## src/rtl/pattern_seq.sv

```systemverilog
// pattern_seq: replays a compile-time table of DEPTH patterns, each WIDTH bits,
// over a valid/ready stream. A start pulse launches a one-shot or looping pass.
// An abort pulse returns the block to idle. All outputs are registered.
module pattern_seq #(
  parameter int                       WIDTH    = 2,
  parameter int                       DEPTH    = 4,
  parameter logic [DEPTH*WIDTH-1:0]   PATTERNS = 8'b11_10_00_01,
  parameter int                       IDXW     = (DEPTH > 1) ? $clog2(DEPTH) : 1
) (
  input  logic             clk,
  input  logic             rst,
  input  logic             start,
  input  logic             loop_en,
  input  logic             abort,
  input  logic             out_ready,
  output logic             out_valid,
  output logic [WIDTH-1:0] out_data,
  output logic [IDXW-1:0]  out_idx,
  output logic             busy,
  output logic             done
);

  typedef enum logic {IDLE, RUN} state_t;

  // The index wraps on an explicit compare, so non-power-of-2 depths never
  // reach an unused table slot.
  localparam logic [IDXW-1:0] LAST = IDXW'(DEPTH - 1);

  state_t          state;
  logic [IDXW-1:0] idx;
  logic            loop_q;

  // Table lookup: entry i occupies bits [i*WIDTH +: WIDTH] of the packed table.
  function automatic logic [WIDTH-1:0] entry(input logic [IDXW-1:0] i);
    entry = PATTERNS[int'(i) * WIDTH +: WIDTH];
  endfunction

  // The index register is also the registered table index seen downstream.
  assign out_idx = idx;

  // Sequencer: handles start/abort and per-entry handshaking, and registers every output.
  always_ff @(posedge clk or posedge rst) begin
    if (rst) begin
      state     <= IDLE;
      idx       <= '0;
      loop_q    <= 1'b0;
      out_valid <= 1'b0;
      out_data  <= '0;
      busy      <= 1'b0;
      done      <= 1'b0;
    end else begin
      done <= 1'b0;
      case (state)
        IDLE: begin
          // abort beats a same-cycle start, so nothing is launched
          if (start && !abort) begin
            state     <= RUN;
            loop_q    <= loop_en;
            idx       <= '0;
            out_valid <= 1'b1;
            busy      <= 1'b1;
            out_data  <= entry('0);
          end
        end
        RUN: begin
          if (abort) begin
            // abort wins over a simultaneous transfer, which is dropped
            state     <= IDLE;
            idx       <= '0;
            out_valid <= 1'b0;
            busy      <= 1'b0;
            out_data  <= '0;
          end else if (out_valid && out_ready) begin
            if (idx == LAST) begin
              if (loop_q) begin
                idx      <= '0;
                out_data <= entry('0);
              end else begin
                state     <= IDLE;
                idx       <= '0;
                out_valid <= 1'b0;
                busy      <= 1'b0;
                out_data  <= '0;
                done      <= 1'b1;
              end
            end else begin
              idx      <= idx + IDXW'(1);
              out_data <= entry(idx + IDXW'(1));
            end
          end
        end
        default: begin
          state     <= IDLE;
          idx       <= '0;
          out_valid <= 1'b0;
          busy      <= 1'b0;
          out_data  <= '0;
        end
      endcase
    end
  end

endmodule

```

## config.mk

```make
export PLATFORM = asap7
export DESIGN_NAME = pattern_seq
export DESIGN_NICKNAME = d
export VERILOG_FILES = /design/src/rtl/pattern_seq.sv
export SDC_FILE = /design/constraint.sdc
export NUM_CORES = 1
export LEC_CHECK = 0
export ABC_CLOCK_PERIOD_IN_PS = 200
export BUFFER_PORTS_ARGS = -buffer_cell BUFx2_ASAP7_75t_R
export CORE_AREA = 1 1 5.1 5.3
export CORNER = BC
export CTS_CLUSTER_SIZE = 30
export DETAILED_ROUTE_END_ITERATION = 10
export DIE_AREA = 0 0 6.1 6.3
export GPL_TIMING_DRIVEN = 0
export HOLD_SLACK_MARGIN = 12.0
export PLACE_DENSITY = 0.6
export SYNTH_ARGS = -nofsm -noshare
export SYNTH_HDL_FRONTEND = slang
export SYNTH_SLANG_ARGS = --single-unit
```

## constraint.sdc

```tcl
# times in ps, capacitances in fF
create_clock -name clk -period 200 [get_ports clk]
set_input_delay 30 -clock clk [delete_from_list [all_inputs] [get_ports clk]]
set_output_delay 30 -clock clk [all_outputs]
set_load 1 [all_outputs]
```

[After elaboration in Yosys (flattened, before gate mapping)]
Index checks and enable logic that the tools add are counted.
Storage, ports and cells
  flip-flop bits (word level): 8
  word-level logic and storage cells: 48
  output and inout bits: 7
  input port bits: 6
Operators by class
  eq/ne operators: 5
  reductions and logical operators: 6
  multiplexer cells: 28
  shift operators: 1
  bitwise gates (word level): 1
  add/sub/neg operators: 1
Operators by type and width (count)
  2-to-1 mux 1 bit: 16
  2-to-1 mux 2 bit: 8
  case mux 2 bit (2 select lines): 2
  variable part select 8 x 4 -> 2 bit (first input constant): 1
  inequality test 3 x 2 -> 1 bit (second input constant): 2
  case mux 1 bit (2 select lines): 2
  AND reduction 2 bit: 2
  AND reduction 4 bit: 1
  inequality test 3 bit (second input constant): 1
  adder 2 x 1 -> 2 bit (second input constant): 1
  == test 2 bit (second input constant): 1
  logical AND 1 bit: 2
  inequality test 2 bit (second input constant): 1
  zero test 1 bit: 1
  NOT 1 bit: 1

[Logic depth before layout (Yosys ltp)]
Gate-level depths: netlist of the first run.
  depth after elaboration: 6
  mapped depth: 4
  mapped depth without buffers: 4

[Worst setup path before layout of the first run]
No wires, ideal clock.
  path kind: register to register
  start: register busy (netlist name)
  end: register state
  stages on the path, launching flop included: 5
  clock period less this slack: 128.4 ps
  arrival time: 122.5 ps
  buffers on the path: 0
  slack: 71.6 ps
  library setup time: 5.9 ps
  required time: 194.1 ps
  cells stage by stage: DFFASRHQNx1 INVx4 NAND2x2 OR5x1 OA211x2
RTL lines
  end signal, assigned: line 44  | state <= IDLE;
  end signal, assigned: line 57  | state <= RUN;
  end signal, assigned: line 68  | state <= IDLE;
  end, declared: line 29  | state_t state;

==> results.cfg, run 1 <==
[status]
status = complete, no violations

[floorplanning]
io_pins = 13
fp.dieW_um = 6.10
rows = 15
core-area_um2 = 16.4
start_util = 0.357
die-height_um = 6.30
fp.dieArea_um2 = 38.4

[routing]
post_drt_wl_per_cell_um = 1.07
firstDrtPassIters = 2
viasPerCell = 4.68
wl_um = 105
routed-via-count = 459
postRouteAntennaNets = 0
drt_iter0_drc = 3
drc = 0

[timing]
fin_setup_tns_ps = 0
min_period_ps = 151
setup-violations-final = 0
hold_violations = 0
slew-limit-headroom = 0.858
max_freq_ghz = 6.61
fin_worst_skew_ps = 1.24
maxSlewViolCount = 0
fin_hold_ws_ps = 23.4
worstMarginPinSlew_ps = 45.6
rsz0062_at_grt = no
period_share = 0.756

[cells_and_area]
drive_gt1_frac = 0.412
fillers = 111
area_delta_synth_final_pct = 40.6
final_nets = 75
seqCellArea_um2 = 2.65
multi_input_area_um2 = 2.42
diodes = 0
finish.utilization = 0.502

[worst_setup_path]
end_kind = output pin
critPathArrivalTime_ps = 121
start_kind = register
required_ps = 170
cp_max_fo = 5
reg2reg_slack_ps = 66
worstSetupPathType = register to output pin

[power]
p_total_w = 0.000131
ir_drop_mv = 3.15
leakage_nw = 3.53
power.density_nw_per_um2 = 15900

[placed_design]
hpwl_um = 85.7
routabilityCongestion = 0.479
io_buffers = 12

[global_routing]
overflow = 0
grt_first_pass_wirelength_um = 185
grt_pass1_vias = 459
grt_max_degree = 8
grtUsageTotal = 0.0395

[clocking]
htree_levels = 1
cts.sinks = 7
clk_path_buf_depth = 2
cts_tree = done
clkLatencyLatePin_ps = 27
cts_setup_buffers = 0
path_clk_slew_ps = 11
root_buffer = BUFx2
cts_made_buffers = 3

[logic_synthesis]
synth_area_per_cell_um2 = 0.130
ys_warn_count = 1
yosysSeqAreaShare = 0.453
ys_types = 19
synth_area_um2 = 5.86
synthCells = 45
synth-seq-cells = 7

[run]
maxCapViolations = 0

[worst_hold_path]
min_path_type = primary input to async pin
power breakdown:
group | internal [W] | switching [W]
sequential | 0.0000448 | 0.00000441
combinational | 0.0000168 | 0.0000186
clock | 0.0000263 | 0.0000200
total | 0.0000880 | 0.0000429
cells in the final DEF, fill, tap and decap left out, drive strengths merged:
master,count
OR4,1
INV,11
AND3,4
OA21,2
AOI211,1
AOI21,2
AO21,4
AND4,1
OR5,1
AND2,1
NOR2,1
DFFASRHQN,7
TIEHI,7
BUF,20
NAND2,1
OA211,2
OA22,1
OR3,1
worst max-delay path: stages (launching register included):
cell	delay, ps
DFFASRHQNx1	46
INVx1	18
BUFx2	17
BUFx2	13
cell type report:
| type | instances | share of cell area |
|---|---|---|
| plain buffers | 3 | 0.0265 |
| clock buffers | 4 | 0.0354 |
| inverters | 11 | 0.0637 |
| multi-input cells | 23 | 0.294 |
| flip-flops and latches | 7 | 0.322 |
| well taps | 30 | 0.106 |
| tie cells | 7 | 0.0372 |
| repair buffers | 13 | 0.115 |
per-layer routing:
layer / share of wire / up-vias / routed length (um) / global-route usage
M5: 0.029 / 0 / 3 / 0.0218
M3: 0.49 / 21 / 51 / 0.0716
M6: 0 / 0 / 0 / 0
M7: 0 / - / 0 / 0
M2: 0.36 / 244 / 38 / 0.0745
M4: 0.11 / 8 / 12 / 0.0287
M1: - / 186 / - / -
repair_timing:
action	4_1_cts	5_1_grt
gates resized for setup	0	0
hold buffers	1	0
hold endpoints to repair	7	0
setup endpoints to repair	0	0
sequential cells by signal, indices dropped and copies added (netlist names):
| name | cells |
|---|---|
| out_idx | 1 |
| loop_q | 1 |
| done | 1 |
| busy | 1 |
| state | 1 |
| out_data | 2 |
cells in the mapped netlist:
cell type    number  area share
OR4x1             1       0.017
BUFx2             3       0.037
OR3x1             1       0.015
INVx4             1       0.015
DFFASRHQNx1       7        0.45
INVx1            10       0.075
NAND2x2           1       0.025
AND4x1            1       0.017
AOI211x1          1       0.030
AND2x2            1       0.015
OA22x2            1       0.025
AND3x1            4       0.060
OA211x2           2       0.040
TIEHIx1           1      0.0075
OR5x1             1       0.020
NOR2x1            1       0.015
AOI21x1           2       0.040
OA21x2            2       0.035
AO21x1            4       0.060
stage by stage:
step                      instance area (um2)  std cells  setup WS [ps]
final                                    8.24         98           48.8
after global routing                     8.24         98           43.6
after detailed placement                 7.87         93           68.4
after global placement                   7.87         93           68.9
after floorplan                          6.12         51           71.6
after CTS                                8.24         98           47.6
cell families (layout without fill, tap and decap cells):
group           Yosys count  count (layout)  synth area share
simple gates             11              11             0.184
other cells               1               7           0.00746
buf+inv                  14              31             0.127
flops                     7               7             0.453
compound gates           12              12             0.229
worst paths after layout:
| path | from | endpoint | depth (start not counted) |
|---|---|---|---|
| setup / recovery | out_data[1]$_DFFE_PP0P_ | out_idx[1] | 3 |
| max in group asynchronous | rst | loop_q$_DFFE_PP0P_ | 3 |
| min in group clk | start | state$_DFF_PP0_ | 2 |
| hold / removal | rst | out_data[0]$_DFFE_PP0P_ | 3 |
| setup reg to reg | busy$_DFFE_PP0P_ | state$_DFF_PP0_ | 4 |
| hold reg to reg | out_data[0]$_DFFE_PP0P_ | out_data[0]$_DFFE_PP0P_ | 1 |
(Power assumes the default switching activity.)
==> run 2: changes to the inputs <==
--- a/config.mk
+++ b/config.mk
@@ -5,7 +5,7 @@
 export SDC_FILE = /design/constraint.sdc
 export NUM_CORES = 1
 export LEC_CHECK = 0
-export ABC_CLOCK_PERIOD_IN_PS = 200
+export ABC_CLOCK_PERIOD_IN_PS = 140
 export BUFFER_PORTS_ARGS = -buffer_cell BUFx2_ASAP7_75t_R
 export CORE_AREA = 1 1 5.1 5.3
 export CORNER = BC
==> constraint.sdc (replaced) <==
# times in ps, capacitances in fF
create_clock -name clk -period 140 [get_ports clk]
set_input_delay 21 -clock clk [delete_from_list [all_inputs] [get_ports clk]]
set_output_delay 21 -clock clk [all_outputs]
set_load 1 [all_outputs]
==> results.cfg, run 2 (same netlist as run 1, synthesis figures left out) <==
[floorplanning]
die-height_um = 6.30
start_util = 0.357
core-area_um2 = 16.4
rows = 15
fp.dieW_um = 6.10
io_pins = 13
fp.dieArea_um2 = 38.4

[placed_design]
dp_cells = 93
hpwl_um = 85.7
routabilityCongestion = 0.479
io_buffers = 12

[timing]
setup-violations-final = 0
period_share = 0.962
fin_setup_tns_ps = 0
rsz0062_at_grt = no
slew-limit-headroom = 0.858
worstMarginPinSlew_ps = 45.3
maxSlewViolCount = 0
min_period_ps = 135
hold_violations = 0
max_freq_ghz = 7.42
fin_worst_skew_ps = 1.42

[routing]
post_drt_wl_per_cell_um = 1.11
firstDrtPassIters = 1
viasPerCell = 4.79
routed-via-count = 474
wl_m4_um = 13
drt-m2-wl_um = 39
postRouteAntennaNets = 0
drt_iter0_drc = 0
wl_um = 110
drc = 0
wl_m3_um = 54

[global_routing]
overflow = 0
grt_first_pass_wirelength_um = 185
grtUsageTotal = 0.0395
grt_pass1_vias = 459
grt_max_degree = 8

[run]
maxCapViolations = 0

[cells_and_area]
fillers = 108
diodes = 0
layout_commonest_cell = BUFx2
drive_gt1_frac = 0.435
area_delta_synth_final_pct = 42.5
largest_reg_flops = 2
regMostFlops = out_data
final_cells = 99
final_nets = 76
most-common-layout-cells = BUFx2 (19), INVx1 (9), DFFASRHQNx1 (7), TIEHIx1 (7)
seqCellArea_um2 = 2.65
multi_input_area_um2 = 2.42

[worst_setup_path]
slowest_delay_ps = 46
cp_num_buf_inv = 3
worstSetupPathType = register to output pin
end_kind = output pin
cp_max_fo = 5
required_ps = 119
crit_chain = INVx2 > BUFx2 > BUFx2
slowest_stage = DFFASRHQNx1
start_kind = register
critPathArrivalTime_ps = 114
cpMostUsedCell = BUFx2
cp_top_family = flip-flops

[clocking]
root_buffer = BUFx2
path_clk_slew_ps = 12
clk_path_buf_depth = 2
cts.sinks = 7
cts_tree = done
htree_levels = 1
cts_made_buffers = 3
clkLatencyLatePin_ps = 28

[status]
status = complete, no violations

[power]
leakage_nw = 3.79
ir_drop_mv = 4.48
power.density_nw_per_um2 = 22400
p_total_w = 0.000187

[worst_hold_path]
min_path_type = primary input to async pin
==> run 2: cell count changes in the layout (fill, tap and decap cells not counted), sizes merged <==
cell,delta
BUF,+1
==> run 2: through the flow <==
step	area (um2)	setup WS [ps]	hold slack, ps	utilization
after global placement	7.87	8.89	29.5	0.480
after floorplan	6.12	11.6	18.4	-
after global routing	8.35	1.07	14.3	0.509
final	8.35	5.30	13.9	0.509
after detailed placement	7.87	8.42	29.6	0.480
after CTS	8.25	0.892	13.8	0.503
==> run 2: final cells by class <==
cell class | instances | area share
timing repair buffer | 15 | 0.134
clock buffer | 4 | 0.0349
tie | 7 | 0.0366
multi-input combinational | 23 | 0.290
buffer | 2 | 0.0175
sequential | 7 | 0.318
tap | 30 | 0.105
inverter | 11 | 0.0646
==> run 2: routing by layer <==
| layer | part of all wire | track usage |
|---|---|---|
| M2 | 0.35 | 0.0745 |
| M3 | 0.49 | 0.0716 |
| M4 | 0.12 | 0.0287 |
| M5 | 0.027 | 0.0218 |
| M6 | 0 | 0 |
| M7 | 0 | 0 |
==> run 2: path summary, 6_finish.rpt <==
kind	start	endpoint	slack [ps]	cells after the start
worst max register to register	busy$_DFFE_PP0P_	state$_DFF_PP0_	5	4
worst max-delay path	out_data[1]$_DFFE_PP0P_	out_idx[1]	5	3
min in group clk	start	state$_DFF_PP0_	15	2
max in group asynchronous	rst	loop_q$_DFFE_PP0P_	116	3
worst min-delay path	rst	out_data[1]$_DFFE_PP0P_	14	3
worst min register to register	out_data[0]$_DFFE_PP0P_	out_data[0]$_DFFE_PP0P_	40	1
==> run 2: power by group <==
group	switching, W	internal [W]
Sequential	0.00000588	0.0000640
Clock	0.0000288	0.0000376
Combinational	0.0000270	0.0000238
Total	0.0000617	0.000125
==> run 2: worst register-to-register path, stage delays in order (launching register included) <==
cell	delay [ps]
DFFASRHQNx1	50
INVx4	13
NAND2x2	9
OR5x1	32
OA211x2	26
==> run 2: repair_timing <==
action                                 in CTS  in global routing
setup endpoints to repair                   1                  3
hold buffers                                1                  0
resized for setup                           1                  0
endpoints found under the hold margin       7                  0
setup buffers                               0                  2
